`config.mk`:
```
export PLATFORM = ihp-sg13g2
export DESIGN_NAME = keypad_entry
export DESIGN_NICKNAME = d
export VERILOG_FILES = /design/src/rtl/keypad_pkg.sv /design/src/rtl/keypad_tick.sv /design/src/rtl/keypad_entry.sv
export SDC_FILE = /design/constraint.sdc
export NUM_CORES = 1
export LEC_CHECK = 0
export BUFFER_PORTS_ARGS = -buffer_cell sg13g2_buf_1
export CORE_UTILIZATION = 45
export CTS_BUF_LIST = sg13g2_buf_8 sg13g2_buf_16
export DETAILED_ROUTE_END_ITERATION = 10
export GPL_TIMING_DRIVEN = 0
export PLACE_DENSITY = 0.72
export SYNTH_ARGS = -nofsm -noshare
export SYNTH_HDL_FRONTEND = slang
export SYNTH_SLANG_ARGS = --single-unit
```
`constraint.sdc`:
```
create_clock -name clk -period 1.52 [get_ports clk]
set_clock_uncertainty 0.2 [all_clocks]
set_input_delay 0.076 -clock clk [delete_from_list [all_inputs] [get_ports clk]]
set_output_delay 0.076 -clock clk [all_outputs]
set_load 0.005 [all_outputs]
```
`src/rtl/keypad_pkg.sv`:
```
// keypad_pkg
//   Shared types and constants for the hex keypad scanner (keypad_entry).
//   - state_t     : scanner FSM states
//   - ROWS/COLS   : keypad matrix geometry
//   - DIGITS      : hex digits per assembled entry word
//   - *_IDX_W     : key_code field widths ({row_idx, col_idx})
//   - lowest_low  : index of the lowest-numbered low (pressed) column
//   - multi_low   : true when more than one column is low
package keypad_pkg;

  typedef enum logic [1:0] {
    SCAN     = 2'd0,
    DEBOUNCE = 2'd1,
    HELD     = 2'd2,
    RELEASE  = 2'd3
  } state_t;

  localparam int ROWS      = 4;
  localparam int COLS      = 4;
  localparam int DIGITS    = 8;
  localparam int ROW_IDX_W = 2;
  localparam int COL_IDX_W = 2;
  localparam int CODE_W    = ROW_IDX_W + COL_IDX_W;

  // Columns are active-low; scanning from the top down leaves the lowest
  // low index as the result.
  function automatic logic [COL_IDX_W-1:0] lowest_low(input logic [COLS-1:0] p);
    logic [COL_IDX_W-1:0] idx;
    idx = '0;
    for (int i = COLS - 1; i >= 0; i--) begin
      if (!p[i]) idx = COL_IDX_W'(i);
    end
    return idx;
  endfunction

  function automatic logic multi_low(input logic [COLS-1:0] p);
    int zeros;
    zeros = 0;
    for (int i = 0; i < COLS; i++) begin
      if (!p[i]) zeros++;
    end
    return (zeros > 1);
  endfunction

endpackage

```
`src/rtl/keypad_tick.sv`:
```
// keypad_tick
//   Scan-rate divider: counts 0..CLK_DIV-1 and pulses tick for one cycle
//   on the cycle the counter wraps.
//   Ports:
//     clk  in   system clock
//     rst  in   synchronous active-high reset (counter -> 0)
//     tick out  one-cycle pulse every CLK_DIV clocks
module keypad_tick #(
  parameter int CLK_DIV = 1000
) (
  input  logic clk,
  input  logic rst,
  output logic tick
);

  localparam int CW = (CLK_DIV > 2) ? $clog2(CLK_DIV) : 1;

  logic [CW-1:0] cnt_reg;

  assign tick = (cnt_reg == CW'(CLK_DIV - 1));

  always_ff @(posedge clk) begin
    if (rst) begin
      cnt_reg <= '0;
    end else if (tick) begin
      cnt_reg <= '0;
    end else begin
      cnt_reg <= cnt_reg + 1'b1;
    end
  end

endmodule

```
`src/rtl/keypad_entry.sv`:
```
// keypad_entry
//   4x4 hex keypad scanner, debouncer and 32-bit word assembler.
//   Rows are driven low one at a time; columns are sampled once per scan
//   tick. A debounced press emits key_code and shifts it into entry_data;
//   every 8th digit completes a word and pulses entry_valid.
//   Ports:
//     clk          in   system clock
//     rst          in   synchronous active-high reset
//     row[3:0]     out  row drive, active-low, one row low at a time
//     col[3:0]     in   column sense, active-low, asynchronous
//     key_valid    out  one-cycle pulse per accepted key
//     key_code[3:0]out  last accepted key {row_idx, col_idx}
//     entry_data   out  assembled word, newest digit in [3:0]
//     entry_valid  out  one-cycle pulse when a word's 8th digit is accepted
//   Build option:
//     KEYPAD_MULTI_REJECT_EN - when defined, a press pattern with more than
//     one low column is rejected instead of resolving to the lowest column.
module keypad_entry
  import keypad_pkg::*;
#(
  parameter int CLK_DIV        = 1000,
  parameter int DEBOUNCE_TICKS = 5
) (
  input  logic        clk,
  input  logic        rst,
  output logic [3:0]  row,
  input  logic [3:0]  col,
  output logic        key_valid,
  output logic [3:0]  key_code,
  output logic [31:0] entry_data,
  output logic        entry_valid
);

  localparam int CNT_W   = $clog2(DEBOUNCE_TICKS + 1);
  localparam int DIGIT_W = $clog2(DIGITS);
  localparam logic [DIGIT_W-1:0] LAST_DIGIT = DIGIT_W'(DIGITS - 1);

  logic                 tick;
  logic [COLS-1:0]      sync1_reg, sync2_reg;
  logic [COLS-1:0]      cs;
  state_t               state_reg, state_next;
  logic [ROW_IDX_W-1:0] row_idx_reg, row_idx_next;
  logic [COLS-1:0]      pattern_reg, pattern_next;
  logic [CNT_W-1:0]     stable_cnt_reg, stable_cnt_next;
  logic [CNT_W-1:0]     cnt_inc;
  logic                 reached;
  logic                 reject;
  logic                 accept;
  logic [CODE_W-1:0]    code;
  logic                 key_valid_reg;
  logic [CODE_W-1:0]    key_code_reg;
  logic [31:0]          entry_data_reg;
  logic                 entry_valid_reg;
  logic [DIGIT_W-1:0]   digit_cnt_reg;
  logic                 word_done_reg;

  keypad_tick #(.CLK_DIV(CLK_DIV)) u_tick (
    .clk  (clk),
    .rst  (rst),
    .tick (tick)
  );

  // Two-flop synchronizer; resets to the idle (all released) level.
  always_ff @(posedge clk) begin
    if (rst) begin
      sync1_reg <= '1;
      sync2_reg <= '1;
    end else begin
      sync1_reg <= col;
      sync2_reg <= sync1_reg;
    end
  end
  assign cs = sync2_reg;

  assign row     = ~(4'b0001 << row_idx_reg);
  assign cnt_inc = stable_cnt_reg + 1'b1;
  assign reached = (cnt_inc == CNT_W'(DEBOUNCE_TICKS));
  assign code    = {row_idx_reg, lowest_low(pattern_reg)};

`ifdef KEYPAD_MULTI_REJECT_EN
  assign reject = multi_low(pattern_reg);
`else
  assign reject = 1'b0;
`endif

  always_ff @(posedge clk) begin
    if (rst) begin
      state_reg      <= SCAN;
      row_idx_reg    <= '0;
      pattern_reg    <= '1;
      stable_cnt_reg <= '0;
    end else begin
      state_reg      <= state_next;
      row_idx_reg    <= row_idx_next;
      pattern_reg    <= pattern_next;
      stable_cnt_reg <= stable_cnt_next;
    end
  end

  // All FSM decisions happen only on scan ticks; between ticks everything holds.
  always_comb begin
    state_next      = state_reg;
    row_idx_next    = row_idx_reg;
    pattern_next    = pattern_reg;
    stable_cnt_next = stable_cnt_reg;
    accept          = 1'b0;
    if (tick) begin
      case (state_reg)
        SCAN: begin
          if (cs == 4'hF) begin
            row_idx_next = row_idx_reg + 1'b1;
          end else begin
            // Row index stays frozen so the pressed row keeps being driven.
            pattern_next    = cs;
            stable_cnt_next = '0;
            state_next      = DEBOUNCE;
          end
        end
        DEBOUNCE: begin
          if (reject || (cs != pattern_reg)) begin
            state_next = SCAN;
          end else begin
            stable_cnt_next = cnt_inc;
            if (reached) begin
              accept     = 1'b1;
              state_next = HELD;
            end
          end
        end
        HELD: begin
          if (cs == 4'hF) begin
            stable_cnt_next = '0;
            state_next      = RELEASE;
          end
        end
        RELEASE: begin
          if (cs == 4'hF) begin
            stable_cnt_next = cnt_inc;
            if (reached) state_next = SCAN;
          end else begin
            state_next = HELD;
          end
        end
        default: state_next = SCAN;
      endcase
    end
  end

  // Output / word assembly registers, updated on the acceptance edge.
  always_ff @(posedge clk) begin
    if (rst) begin
      key_valid_reg   <= 1'b0;
      key_code_reg    <= '0;
      entry_data_reg  <= '0;
      entry_valid_reg <= 1'b0;
      digit_cnt_reg   <= '0;
      word_done_reg   <= 1'b0;
    end else begin
      key_valid_reg   <= accept;
      entry_valid_reg <= accept && (digit_cnt_reg == LAST_DIGIT);
      if (accept) begin
        key_code_reg <= code;
        // The first digit after a completed word starts a fresh word.
        if ((digit_cnt_reg == '0) && word_done_reg) begin
          entry_data_reg <= {28'h0, code};
        end else begin
          entry_data_reg <= {entry_data_reg[27:0], code};
        end
        word_done_reg <= (digit_cnt_reg == LAST_DIGIT);
        if (digit_cnt_reg == LAST_DIGIT) begin
          digit_cnt_reg <= '0;
        end else begin
          digit_cnt_reg <= digit_cnt_reg + 1'b1;
        end
      end
    end
  end

  assign key_valid   = key_valid_reg;
  assign key_code    = key_code_reg;
  assign entry_data  = entry_data_reg;
  assign entry_valid = entry_valid_reg;

endmodule

```
## After elaboration in Yosys (flattened, before gate mapping)

Cells that the tools add are included.

- Register bits after elaboration: 71
- Input port bits: 6
- Word-level logic and storage cells: 65
- Output and inout port bits: 42

- $add $sub $neg: 4
- Muxes and demuxes: 22
- Reduce and logical (&&, ||, !) cells: 9
- Shift-type cells: 1
- Equality and inequality tests: 14
- Bitwise operators: 2

Operators with widths:

| kind | count |
|---|---|
| two-way mux 32 bit | 1 |
| two-way mux 2 bit | 10 |
| two-way mux 3 bit | 5 |
| one-hot mux 3 bit (4 select lines) | 1 |
| adder 10 x 1 -> 10 bit, second input constant | 1 |
| == test 10 bit, second input constant | 1 |
| AND reduction 5 bit | 2 |
| != test 2 bit, second input constant | 4 |
| one-hot mux 2 bit (4 select lines) | 1 |
| adder 3 x 1 -> 3 bit, second input constant | 2 |
| == test 3 bit, second input constant | 2 |
| != test 3 bit, second input constant | 2 |
| AND reduction 3 bit | 2 |
| == test 2 bit, second input constant | 2 |
| == test 4 bit, second input constant | 1 |
| two-way mux 1 bit | 4 |
| != test 4 bit | 1 |
| NOT 4 bit | 1 |
| << shifter 1 x 2 -> 4 bit, first input constant | 1 |
| zero test 3 bit | 1 |
| adder 2 x 1 -> 2 bit, second input constant | 1 |
| == test 2 x 1 -> 1 bit, second input constant | 1 |
| logical AND 1 bit | 2 |
| zero test 2 bit | 1 |
| 2 further kinds | 2 |

## Logic depth before layout (Yosys ltp)

Gate-level depths: netlist (run 1).

- Word-level depth: 7
- Depth in mapped cells: 9
- Gate-level depth less buffers: 5

## Hierarchy

From an unflattened synthesis (run 1), not the netlist that was laid out.

- Cells, all modules: 335
- Area total of the unflattened synthesis: 5885.9 um^2

Modules (own cells, without submodules):

| module | sequential area each (um^2) | times used | area an instance (um^2) | cells each |
|---|---|---|---|---|
| keypad_entry | 2792.4 | 1 | 4908.0 | 272 |
| keypad_tick | 489.9 | 1 | 978.0 | 63 |

## Worst setup path before layout (run 1)

Ideal clock, no wire load.

- Path type: flip-flop to flip-flop
- Start point: reg u_tick.cnt_reg[0]
- End point: reg word_done_reg
- Library setup time: 122 ps
- Path buffers: 3
- Data required time: 1198 ps
- Data arrival time: 1133 ps
- Clock period less this slack: 1455 ps
- Slack: 65 ps
- Cell stages (with the launch flop): 9
- Cell sequence: dfrbpq_1 -> and3_1 -> buf_8 -> and4_1 -> buf_8 -> and4_1 -> buf_8 -> mux2_2 -> nor2_1

- Longest elaborated chain between the ends: 2

RTL lines:

| element | line | text |
|---|---|---|
| from (decl) | keypad_tick.sv:18 | `logic [CW-1:0] cnt_reg;` |
| from (signal assigned) | keypad_tick.sv:28 | `cnt_reg <= cnt_reg + 1'b1;` |
| == test 10 bit | keypad_tick.sv:20 | `assign tick = (cnt_reg == CW'(CLK_DIV - 1));` |
| two-way mux 1 bit | keypad_entry.sv:107 | `if (tick) begin` |
| to (signal assigned) | keypad_entry.sv:169 | `word_done_reg <= (digit_cnt_reg == LAST_DIGIT);` |
| to (decl) | keypad_entry.sv:55 | `logic word_done_reg;` |

No other way between the ends.
A chain may end at the register's enable or synchronous reset.

## Final worst setup path (run 1)

- Start point: reg u_tick.cnt_reg[8]
- End point: reg entry_data_reg[27], in the netlist entry_data[27]

- Longest elaborated chain between the ends: 2

RTL lines:

| element | line | text |
|---|---|---|
| == test 10 bit | keypad_tick.sv:20 |  |
| two-way mux 1 bit | keypad_entry.sv:107 |  |
| to (signal assigned) | keypad_entry.sv:165 | `entry_data_reg <= {28'h0, code};` |
| to (signal assigned) | keypad_entry.sv:167 | `entry_data_reg <= {entry_data_reg[27:0], code};` |
| to (decl) | keypad_entry.sv:52 | `logic [31:0] entry_data_reg;` |

No other way between the ends.

==> impl_metrics.py, run 1 <==
metrics = {
    "placement": {
        "dp_hpwl_um": 7723,
        "port_buffers": 46,
        "pre_cts_slack_ns": -0.2625,
        "gp_congestion": 0.4646,
    },
    "hold_path": {
        "hp-start": "sync1_reg[3]$_SDFF_PP1_",
        "hold-path-endpoint": "cs[3]$_SDFF_PP1_",
        "whs_path_depth": 1,
        "hp-class": "flop to flop",
    },
    "yosys": {
        "netlist_area_um2": 5899,
        "yosys-top-cells-area": "dfrbpq_1, a21oi_1, nand2_1",
        "synth_top_area_cell": "dfrbpq_1",
        "synth_common_cells": "dfrbpq_1, nand2_1, a21oi_1, nand3_1, nor2_1",
        "synth_xor_area_share_pct": 4.183,
        "seq_area_frac_synth_pct": 55.64,
        "muxShareOfSynthArea_pct": 2.184,
        "synth.top_cell.area_share_pct": 55.64,
        "avgSynthCellArea_um2": 18.04,
        "ys_ff_latch": 67,
        "netlist_instances": 327,
        "synth_flop_cell": "dfrbpq_1",
        "synth_comb_area_leader": "simple AND/OR/NAND/NOR gates",
        "yosysMostFrequentCell": "dfrbpq_1",
        "yosysWarnings": 1,
        "ys_types": 29,
        "synth_compound_area_share_pct": 8.613,
        "yosys.area_share.simple_pct": 21.69,
    },
    "setup_path": {
        "endpoint_kind": "flop",
        "path_max_fanout": 8,
        "slowest_delay_ns": 0.20,
        "regToRegSetupSlack_ns": -0.05,
        "r2r-end": "entry_data[27]$_SDFFE_PP0P_",
        "r2r-start": "u_tick.cnt_reg[8]$_SDFF_PP0_",
        "required_ns": 1.49,
        "critical_path.cell_chain": "and4_2 -> and4_1 -> buf_8 -> and4_1 -> buf_8 -> buf_16 -> buf_16 -> nand3_1 -> a21oi_2",
        "r2r_cells": 9,
        "critPathArrivalTime_ns": 1.54,
        "start_kind": "flop",
        "worstSetupPathType": "flop to flop",
        "slowest_stage": "and4_2",
    },
    "floorplan": {
        "start_util_pct": 47.30,
        "die_w_um": 149.5,
        "rows": 29,
        "die_h_um": 149.5,
        "ios": 48,
        "die-area_um2": 22350,
        "coreArea_um2": 12470,
        "n_tap_cell": 0,
    },
    "timing": {
        "drv_fanout": 1,
        "period_minus_slack_ns": 1.570,
        "timing.fmax_ghz": 0.6371,
        "slew_headroom_pct": 92.04,
        "tightestPinTransition_ns": 0.1996,
        "setup_violations": 10,
        "timing.final.ws_setup_ns": -0.04960,
        "hold_viol": 0,
        "period_share_pct": 103.3,
        "final-max-slew-violation-count": 0,
        "rsz0062_at_grt": "yes",
        "fin_setup_tns_ns": -0.1485,
    },
    "routing": {
        "viasPerCell": 5.298,
        "drt-pass1-iter-count": 4,
        "wirelength_um": 10910,
        "via_count": 2734,
        "ant_nets": 0,
        "detail_route.iter0.violations": 208,
        "routedWlPerCell_um": 21.15,
        "remaining_drc_errors": 0,
    },
    "grt": {
        "grt_overflow": 0,
        "grt_pass1_wl_um": 17500,
        "track_usage_pct": 7.017,
        "antenna_found_initial": 0,
        "grt_pass1_vias": 2733,
        "grt_max_degree": 17,
    },
    "layout": {
        "n_antenna_cell": 0,
        "drive_gt1_share_pct": 11.05,
        "largest_reg_flops": 29,
        "final_nets": 511,
        "area_delta_synth_final_pct": 39.37,
    },
    "clock_tree": {
        "cts_root_buffer": "buf_8",
        "cts-buffers-inserted": 17,
        "htreeDepth": 4,
        "clk_latency_ns": 0.30,
        "cts.sinks": 67,
        "cts_buffer_depth": 2,
        "path_clk_slew_ns": 0.03,
        "cts_tree": "done",
    },
    "power_and_ir_drop": {
        "peakVddDrop_uv": 6044,
        "leakage_nw": 333.7,
        "p_per_area_nw_per_um2": 573.3,
    },
    "outcome": {
        "violations": "max-fanout violations, negative setup slack",
        "outcome": "finished, violations left",
    },
    "flow_run": {
        "cap_viol_max_count": 0,
    },
}
-- routing by layer --
metal	global-route usage [%]	wire length, um
Metal2	19.57	6391
Metal3	9.639	4075
Metal4	0	447
Metal5	0	0
-- cell families (layout without fill, tap and decap cells) --
family	count (synthesis)	after routing
buf+inv	33	156
compound gates	54	54
mux	7	7
simple gates	148	148
xor+xnor	17	17
other cells	1	67
flops	67	67
-- final cells by class --
type | instances | area, um^2
Clock buffer | 17 | 749.3
Inverter | 7 | 38.10
Tie cell | 67 | 486.3
Clock inverter | 13 | 70.76
Fill cell | 569 | 4249
Sequential cell | 67 | 3293
Timing Repair Buffer | 94 | 954.4
Buffer | 25 | 437.3
Multi-Input combinational cell | 226 | 2192
-- per-stage QoR --
step	util [%]	total power [W]	instance area, um^2	hold WS [ns]	cells
after detailed placement	54.75	0.002469	6828	0.04025	455
after floorplan	-	0.002449	6378	-0.01883	393
after global routing	65.92	0.004847	8221	0.09515	516
final	65.92	0.004713	8221	0.08039	516
after CTS	65.14	0.004746	8123	0.08245	511
after global placement	53.82	0.002463	6711	0.03758	439
-- repair_timing --
item                                   in CTS  in global routing
setup buffers                              18                  6
hold buffers                                8                  0
setup endpoints to repair                  37                 40
endpoints found under the hold margin      11                  0
pin swaps                                  36                 11
resized for setup                          32                 11
-- placed cells by master (no fill, tap or decap), types with 2 or more instances in the layout --
cell type,count
o21ai_1,12
dfrbpq_1,61
dlygate4sd3_1,8
or2_1,13
nand3_1,35
buf_4,3
buf_1,85
and2_1,4
a21o_1,2
and4_1,2
buf_8,13
mux2_1,6
nand2_1,45
nor3_2,2
nor2b_1,3
tiehi,67
nand2b_1,8
xor2_1,10
a221oi_1,2
a21oi_1,37
or4_1,2
xnor2_1,7
inv_1,20
nor2_1,19
nor3_1,2
nand4_1,5
buf_16,22
buf_2,5
and3_1,2
dfrbpq_2,6
-- how the worst max path moves through the flow --
stage / startpoint / to / depth (start not counted)
after global routing: u_tick.cnt_reg[8]$_SDFF_PP0_ / entry_data[27]$_SDFFE_PP0P_ / 9
after detailed placement: u_tick.cnt_reg[7]$_SDFF_PP0_ / entry_data[29]$_SDFFE_PP0P_ / 9
after CTS: u_tick.cnt_reg[2]$_SDFF_PP0_ / key_code[0]$_SDFFE_PP0P_ / 10
after global placement: u_tick.cnt_reg[0]$_SDFF_PP0_ / entry_data[6]$_SDFFE_PP0P_ / 9
final: u_tick.cnt_reg[8]$_SDFF_PP0_ / entry_data[27]$_SDFFE_PP0P_ / 9
after floorplan: u_tick.cnt_reg[0]$_SDFF_PP0_ / word_done_reg$_SDFFE_PP0P_ / 8
-- critical path, delay by kind of cell, from the launching register on --
kind | cells | cell delay, ns
and+or+nand+nor | 4 | 0.64
buffers and inverters | 4 | 0.34
DFF | 1 | 0.18
AOI/OAI and AO/OA | 1 | 0.10
-- power by group --
group	switching (W)	internal, W
Sequential	0.00000481	0.00237
Combinational	0.0000585	0.0000360
Clock	0.000644	0.00160
Power figures use the tool's default switching activity.
==> run 2: changes to the inputs <==
BUFFER_PORTS_ARGS = unset   (was -buffer_cell sg13g2_buf_1)
DONT_BUFFER_PORTS = 1   (was unset)
PLACE_DENSITY = 0.69   (was 0.72)
==> run 2 against run 1 <==
The run ends with max-fanout violations unresolved. Sequential share of layout area grew 1.9 points. Critical path depth unchanged. Final area down 4.5%. Fmax increased by 3.9%. Worst setup slack gained 0.058 ns. Clock power barely moved. Power shrank 0.28%. Sequential cell count unchanged. Critical path type unchanged.
==> impl_metrics.py, run 2 (synthesized netlist as in run 1, its figures left out) <==
metrics = {
    "outcome": {
        "outcome": "finished, violations left",
        "violations": "max-fanout violations",
    },
    "placement": {
        "dp_hpwl_um": 7780,
        "pre_cts_slack_ns": -0.2622,
        "port_buffers": 0,
        "dp_cells": 409,
        "gp_congestion": 0.4756,
    },
    "setup_path": {
        "path_max_fanout": 8,
        "endpoint_kind": "flop",
        "required_ns": 1.47,
        "critPathArrivalTime_ns": 1.46,
        "worstSetupPathType": "flop to flop",
        "regToRegSetupSlack_ns": 0.009,
        "start_kind": "flop",
    },
    "power_and_ir_drop": {
        "leakage_nw": 353.0,
        "p_seq_share_pct": 50.6,
        "p_total_w": 0.004700,
        "p_per_area_nw_per_um2": 598.7,
        "peakVddDrop_uv": 7784,
        "switchingPower_w": 0.0006982,
        "combPwrFrac_pct": 1.9,
        "internal_power_w": 0.004002,
        "pwr-share-clk_pct": 47.5,
        "p_sw_share_pct": 14.85,
    },
    "timing": {
        "hold_viol": 0,
        "setup_violations": 0,
        "slew_headroom_pct": 91.22,
        "period_share_pct": 99.42,
        "timing.final.ws_setup_ns": 0.008770,
        "period_minus_slack_ns": 1.511,
        "rsz0062_at_grt": "yes",
        "final-max-slew-violation-count": 0,
        "timing.fmax_ghz": 0.6617,
        "drv_fanout": 1,
        "tightestPinTransition_ns": 0.2201,
    },
    "layout": {
        "area_delta_synth_final_pct": 33.10,
        "largest_reg_flops": 29,
        "most-common-layout-cells": "tiehi, dfrbpq_1, nand2_1",
        "final_nets": 459,
        "final_common_cell": "tiehi",
        "final_cells": 464,
        "n_antenna_cell": 0,
        "drive_gt1_share_pct": 12.28,
    },
    "hold_path": {
        "hp-class": "input port to flop",
    },
    "floorplan": {
        "ios": 48,
        "start_util_pct": 47.30,
        "die_w_um": 149.5,
        "die_h_um": 149.5,
        "rows": 29,
        "coreArea_um2": 12470,
        "die-area_um2": 22350,
        "n_tap_cell": 0,
    },
    "routing": {
        "remaining_drc_errors": 0,
        "wirelength_um": 10880,
        "via_count": 2529,
        "ant_nets": 0,
        "routedWlPerCell_um": 23.44,
        "viasPerCell": 5.450,
        "drt-pass1-iter-count": 4,
        "detail_route.iter0.violations": 178,
    },
    "clock_tree": {
        "cts_root_buffer": "buf_8",
        "cts_tree": "done",
        "htreeDepth": 4,
        "cts-buffers-inserted": 17,
        "clk_latency_ns": 0.29,
        "path_clk_slew_ns": 0.03,
        "cts_buffer_depth": 2,
        "cts.sinks": 67,
    },
    "grt": {
        "track_usage_pct": 6.908,
        "grt_overflow": 0,
        "grt_pass1_wl_um": 16770,
        "antenna_found_initial": 0,
        "grt_max_degree": 17,
        "grt_pass1_vias": 2516,
    },
    "flow_run": {
        "cap_viol_max_count": 0,
    },
}
-- run 2: cell count changes in the layout (fill, tap and decap cells not counted), sizes merged --
cell,delta
buf,-52
-- run 2: power groups by stage --
stage	combinational, W	sequential, W	clock (W)
after floorplan	0.0000545	0.00239	0
after global placement	0.0000658	0.00240	0
after detailed placement	0.0000714	0.00240	0
after CTS	0.0000864	0.00238	0.00227
after global routing	0.000102	0.00238	0.00236
final	0.0000900	0.00238	0.00223
-- run 2: stage by stage --
| stage | hold WS [ns] | cell area [um^2] | util [%] | setup TNS, ns |
|---|---|---|---|---|
| 2_1_floorplan | -0.01883 | 6378 | - | 0 |
| 4_1_cts | 0.02679 | 7751 | 62.16 | -0.1462 |
| 3_5_place_dp | -0.01783 | 6494 | 52.07 | -5.492 |
| 3_3_place_gp | -0.01764 | 6378 | 51.14 | -0.6217 |
| 6_report | 0.04800 | 7851 | 62.96 | 0 |
| 5_1_grt | 0.03838 | 7851 | 62.96 | -0.4308 |
-- run 2: worst paths after layout --
kind / from / endpoint / depth (start not counted)
worst max-delay path: u_tick.cnt_reg[5]$_SDFF_PP0_ / entry_data[29]$_SDFFE_PP0P_ / 9
worst min-delay path: col[3] / sync1_reg[3]$_SDFF_PP1_ / 2
worst max register to register: u_tick.cnt_reg[5]$_SDFF_PP0_ / entry_data[29]$_SDFFE_PP0P_ / 9
worst min register to register: sync1_reg[3]$_SDFF_PP1_ / cs[3]$_SDFF_PP1_ / 1
-- run 2: repair_timing --
action / 4_1_cts / 5_1_grt
setup buffers: 13 / 5
pin swaps: 22 / 9
endpoints found under the hold margin: 14 / 0
hold buffers: 8 / 0
gates resized for setup: 29 / 13
endpoints found under the setup margin: 36 / 40
-- run 2: routing by layer --
metal	vias to the layer above	track usage, %	wire [um]
Metal4	4	0.2062	256
Metal3	45	10.28	4352
Metal5	-	0	17
Metal2	1126	18.04	6249
Metal1	1354	-	-
-- run 2: critical path: stages (launching register included) --
cell and delay (ns):
dfrbpq_2 0.19, and4_1 0.17, and4_1 0.16, buf_8 0.08, and4_1 0.15, buf_8 0.11
buf_16 0.08, buf_16 0.07, nand3_1 0.08, a21oi_1 0.09
-- run 2: final cells by class --
class | count | area [um^2]
Buffer | 25 | 420.9
Sequential cell | 67 | 3291
Timing Repair Buffer | 42 | 589.7
Tie cell | 67 | 486.3
Clock buffer | 17 | 749.3
Inverter | 7 | 38.10
Fill cell | 596 | 4619
Multi-Input combinational cell | 226 | 2205
Clock inverter | 13 | 70.76
==> run 3: changes to the inputs <==
MAX_ROUTING_LAYER = Metal4   (was unset)
==> run 3 against run 2 <==
The run still ends with max-fanout violations unresolved. Cell count grew 0.22%. Register-to-register slack is essentially flat. Final area grew 0.62%. Core utilization grew 0.39 points. Non-clock buffer count grew 1. First-iteration DRC count shrank 9.0%. Sequential cell count is the same. Hold slack is essentially flat. Power is essentially flat. Fmax shrank 0.51%. Clock power is essentially flat. Wire length grew 0.49%. Highest routed layer is now Metal4.
==> impl_metrics.py, run 3 (synthesized netlist as in run 1, its figures left out) <==
metrics = {
    "outcome": {
        "outcome": "finished, violations left",
        "violations": "max-fanout violations",
    },
    "setup_path": {
        "critPathArrivalTime_ns": 1.48,
        "r2r_cells": 9,
        "r2r-start": "u_tick.cnt_reg[5]$_SDFF_PP0_",
        "path_max_fanout": 6,
        "regToRegSetupSlack_ns": 0.001,
        "start_kind": "flop",
        "required_ns": 1.48,
        "worstSetupPathType": "flop to flop",
        "endpoint_kind": "flop",
        "r2r-end": "key_code[1]$_SDFFE_PP0P_",
    },
    "placement": {
        "port_buffers": 0,
        "dp_hpwl_um": 7780,
        "dpl_cell_area_um2": 6494,
        "gp_congestion": 0.5867,
    },
    "timing": {
        "timing.fmax_ghz": 0.6584,
        "period_minus_slack_ns": 1.519,
        "hold_viol": 0,
        "timing.hold.ws_ns": 0.04800,
        "drv_fanout": 1,
        "rsz0062_at_grt": "yes",
        "slew_headroom_pct": 91.52,
        "period_share_pct": 99.93,
        "final-max-slew-violation-count": 0,
        "tightestPinTransition_ns": 0.2127,
        "setup_violations": 0,
    },
    "grt": {
        "grt_overflow": 0,
        "grt_pass1_wl_um": 16860,
        "grt_util_metal4_pct": 0.2062,
        "busiest_layer": "Metal2",
        "antenna_found_initial": 0,
        "track_usage_pct": 9.614,
        "grt_max_degree": 17,
        "grtUsagemetal3_pct": 10.31,
        "grt_pass1_vias": 2531,
        "grt_util_metal2_pct": 18.12,
    },
    "power_and_ir_drop": {
        "leakage_nw": 351.9,
        "peakVddDrop_uv": 7848,
        "p_per_area_nw_per_um2": 595.2,
    },
    "hold_path": {
        "whs_path_depth": 2,
        "hold-path-endpoint": "sync1_reg[3]$_SDFF_PP1_",
        "hp-start": "col[3]",
        "hp-class": "input port to flop",
    },
    "floorplan": {
        "n_tap_cell": 0,
        "rows": 29,
        "die_h_um": 149.5,
        "die-area_um2": 22350,
        "ios": 48,
        "coreArea_um2": 12470,
        "die_w_um": 149.5,
        "start_util_pct": 47.30,
    },
    "routing": {
        "routedWlPerCell_um": 23.50,
        "viasPerCell": 5.465,
        "drt-pass1-iter-count": 4,
        "via_count": 2541,
        "ant_nets": 0,
        "remaining_drc_errors": 0,
        "detail_route.iter0.violations": 162,
        "wirelength_um": 10930,
    },
    "layout": {
        "drive_gt1_share_pct": 12.69,
        "largest_reg_flops": 29,
        "most-common-layout-cells": "tiehi, dfrbpq_1, nand2_1",
        "final_nets": 460,
        "final_area_um2": 7900,
        "n_antenna_cell": 0,
        "area_delta_synth_final_pct": 33.93,
        "final_common_cell": "tiehi",
    },
    "clock_tree": {
        "cts_tree": "done",
        "cts_root_buffer": "buf_8",
        "clk_latency_ns": 0.29,
        "htreeDepth": 4,
        "cts_buffer_depth": 2,
        "cts-buffers-inserted": 17,
        "path_clk_slew_ns": 0.03,
        "cts.sinks": 67,
    },
    "flow_run": {
        "cap_viol_max_count": 0,
    },
}
[run 3: layer usage]
metal	up-vias	wire length (um)
Metal2	1117	6020
Metal4	0	506
Metal3	67	4402
Metal1	1357	-
Metal5	-	0
[run 3: timing repair]
| item | in CTS | in global routing |
|---|---|---|
| pin swaps | 22 | 16 |
| setup buffers | 13 | 6 |
| endpoints found under the hold margin | 14 | 0 |
| endpoints found under the setup margin | 36 | 40 |
| hold buffers | 8 | 0 |
| resized for setup | 29 | 17 |
[run 3: how the worst max path moves through the flow]
stage / start / endpoint / slack, ns
after floorplan: u_tick.cnt_reg[0]$_SDFF_PP0_ / word_done_reg$_SDFFE_PP0P_ / 0.07
after global placement: u_tick.cnt_reg[0]$_SDFF_PP0_ / entry_data[28]$_SDFFE_PP0P_ / -0.03
after detailed placement: u_tick.cnt_reg[0]$_SDFF_PP0_ / entry_data[29]$_SDFFE_PP0P_ / -0.26
after CTS: u_tick.cnt_reg[1]$_SDFF_PP0_ / entry_data[29]$_SDFFE_PP0P_ / -0.03
after global routing: u_tick.cnt_reg[2]$_SDFF_PP0_ / key_code[1]$_SDFFE_PP0P_ / -0.09
final: u_tick.cnt_reg[5]$_SDFF_PP0_ / key_code[1]$_SDFFE_PP0P_ / 0.001
[run 3: power breakdown]
group / switching [W] / internal [W] / total, W
clock: 0.000637 / 0.00160 / 0.00223
sequential: 0.00000535 / 0.00237 / 0.00238
combinational: 0.0000573 / 0.0000326 / 0.0000900
total: 0.000700 / 0.00400 / 0.00470
[run 3: final cells by class]
class,count,area [um^2]
clock buffer,17,749.3
sequential,67,3291
buffer,25,420.9
tie,67,486.3
clock inverter,13,70.76
multi-input combinational,226,2205
timing repair buffer,43,638.7
fill,589,4570
inverter,7,38.10
[run 3: metrics by stage]
stage / cells / total power [W] / TNS, ns / setup WS, ns / utilization [%]
2_1_floorplan: 393 / 0.002449 / 0 / 0.06500 / -
3_3_place_gp: 393 / 0.002461 / -0.6217 / -0.03115 / 51.14
3_5_place_dp: 409 / 0.002467 / -5.492 / -0.2622 / 52.07
4_1_cts: 460 / 0.004737 / -0.1462 / -0.03202 / 62.16
5_1_grt: 465 / 0.004841 / -0.7406 / -0.08861 / 63.35
6_report: 465 / 0.004702 / 0 / 0.001072 / 63.35
[run 3: critical path, cell delays in order (launching register included)]
cell	delay (ns)
dfrbpq_2	0.19
and4_1	0.17
and4_1	0.16
buf_8	0.09
and4_1	0.15
buf_8	0.11
buf_8	0.08
buf_8	0.06
nand4_1	0.09
a21oi_1	0.10
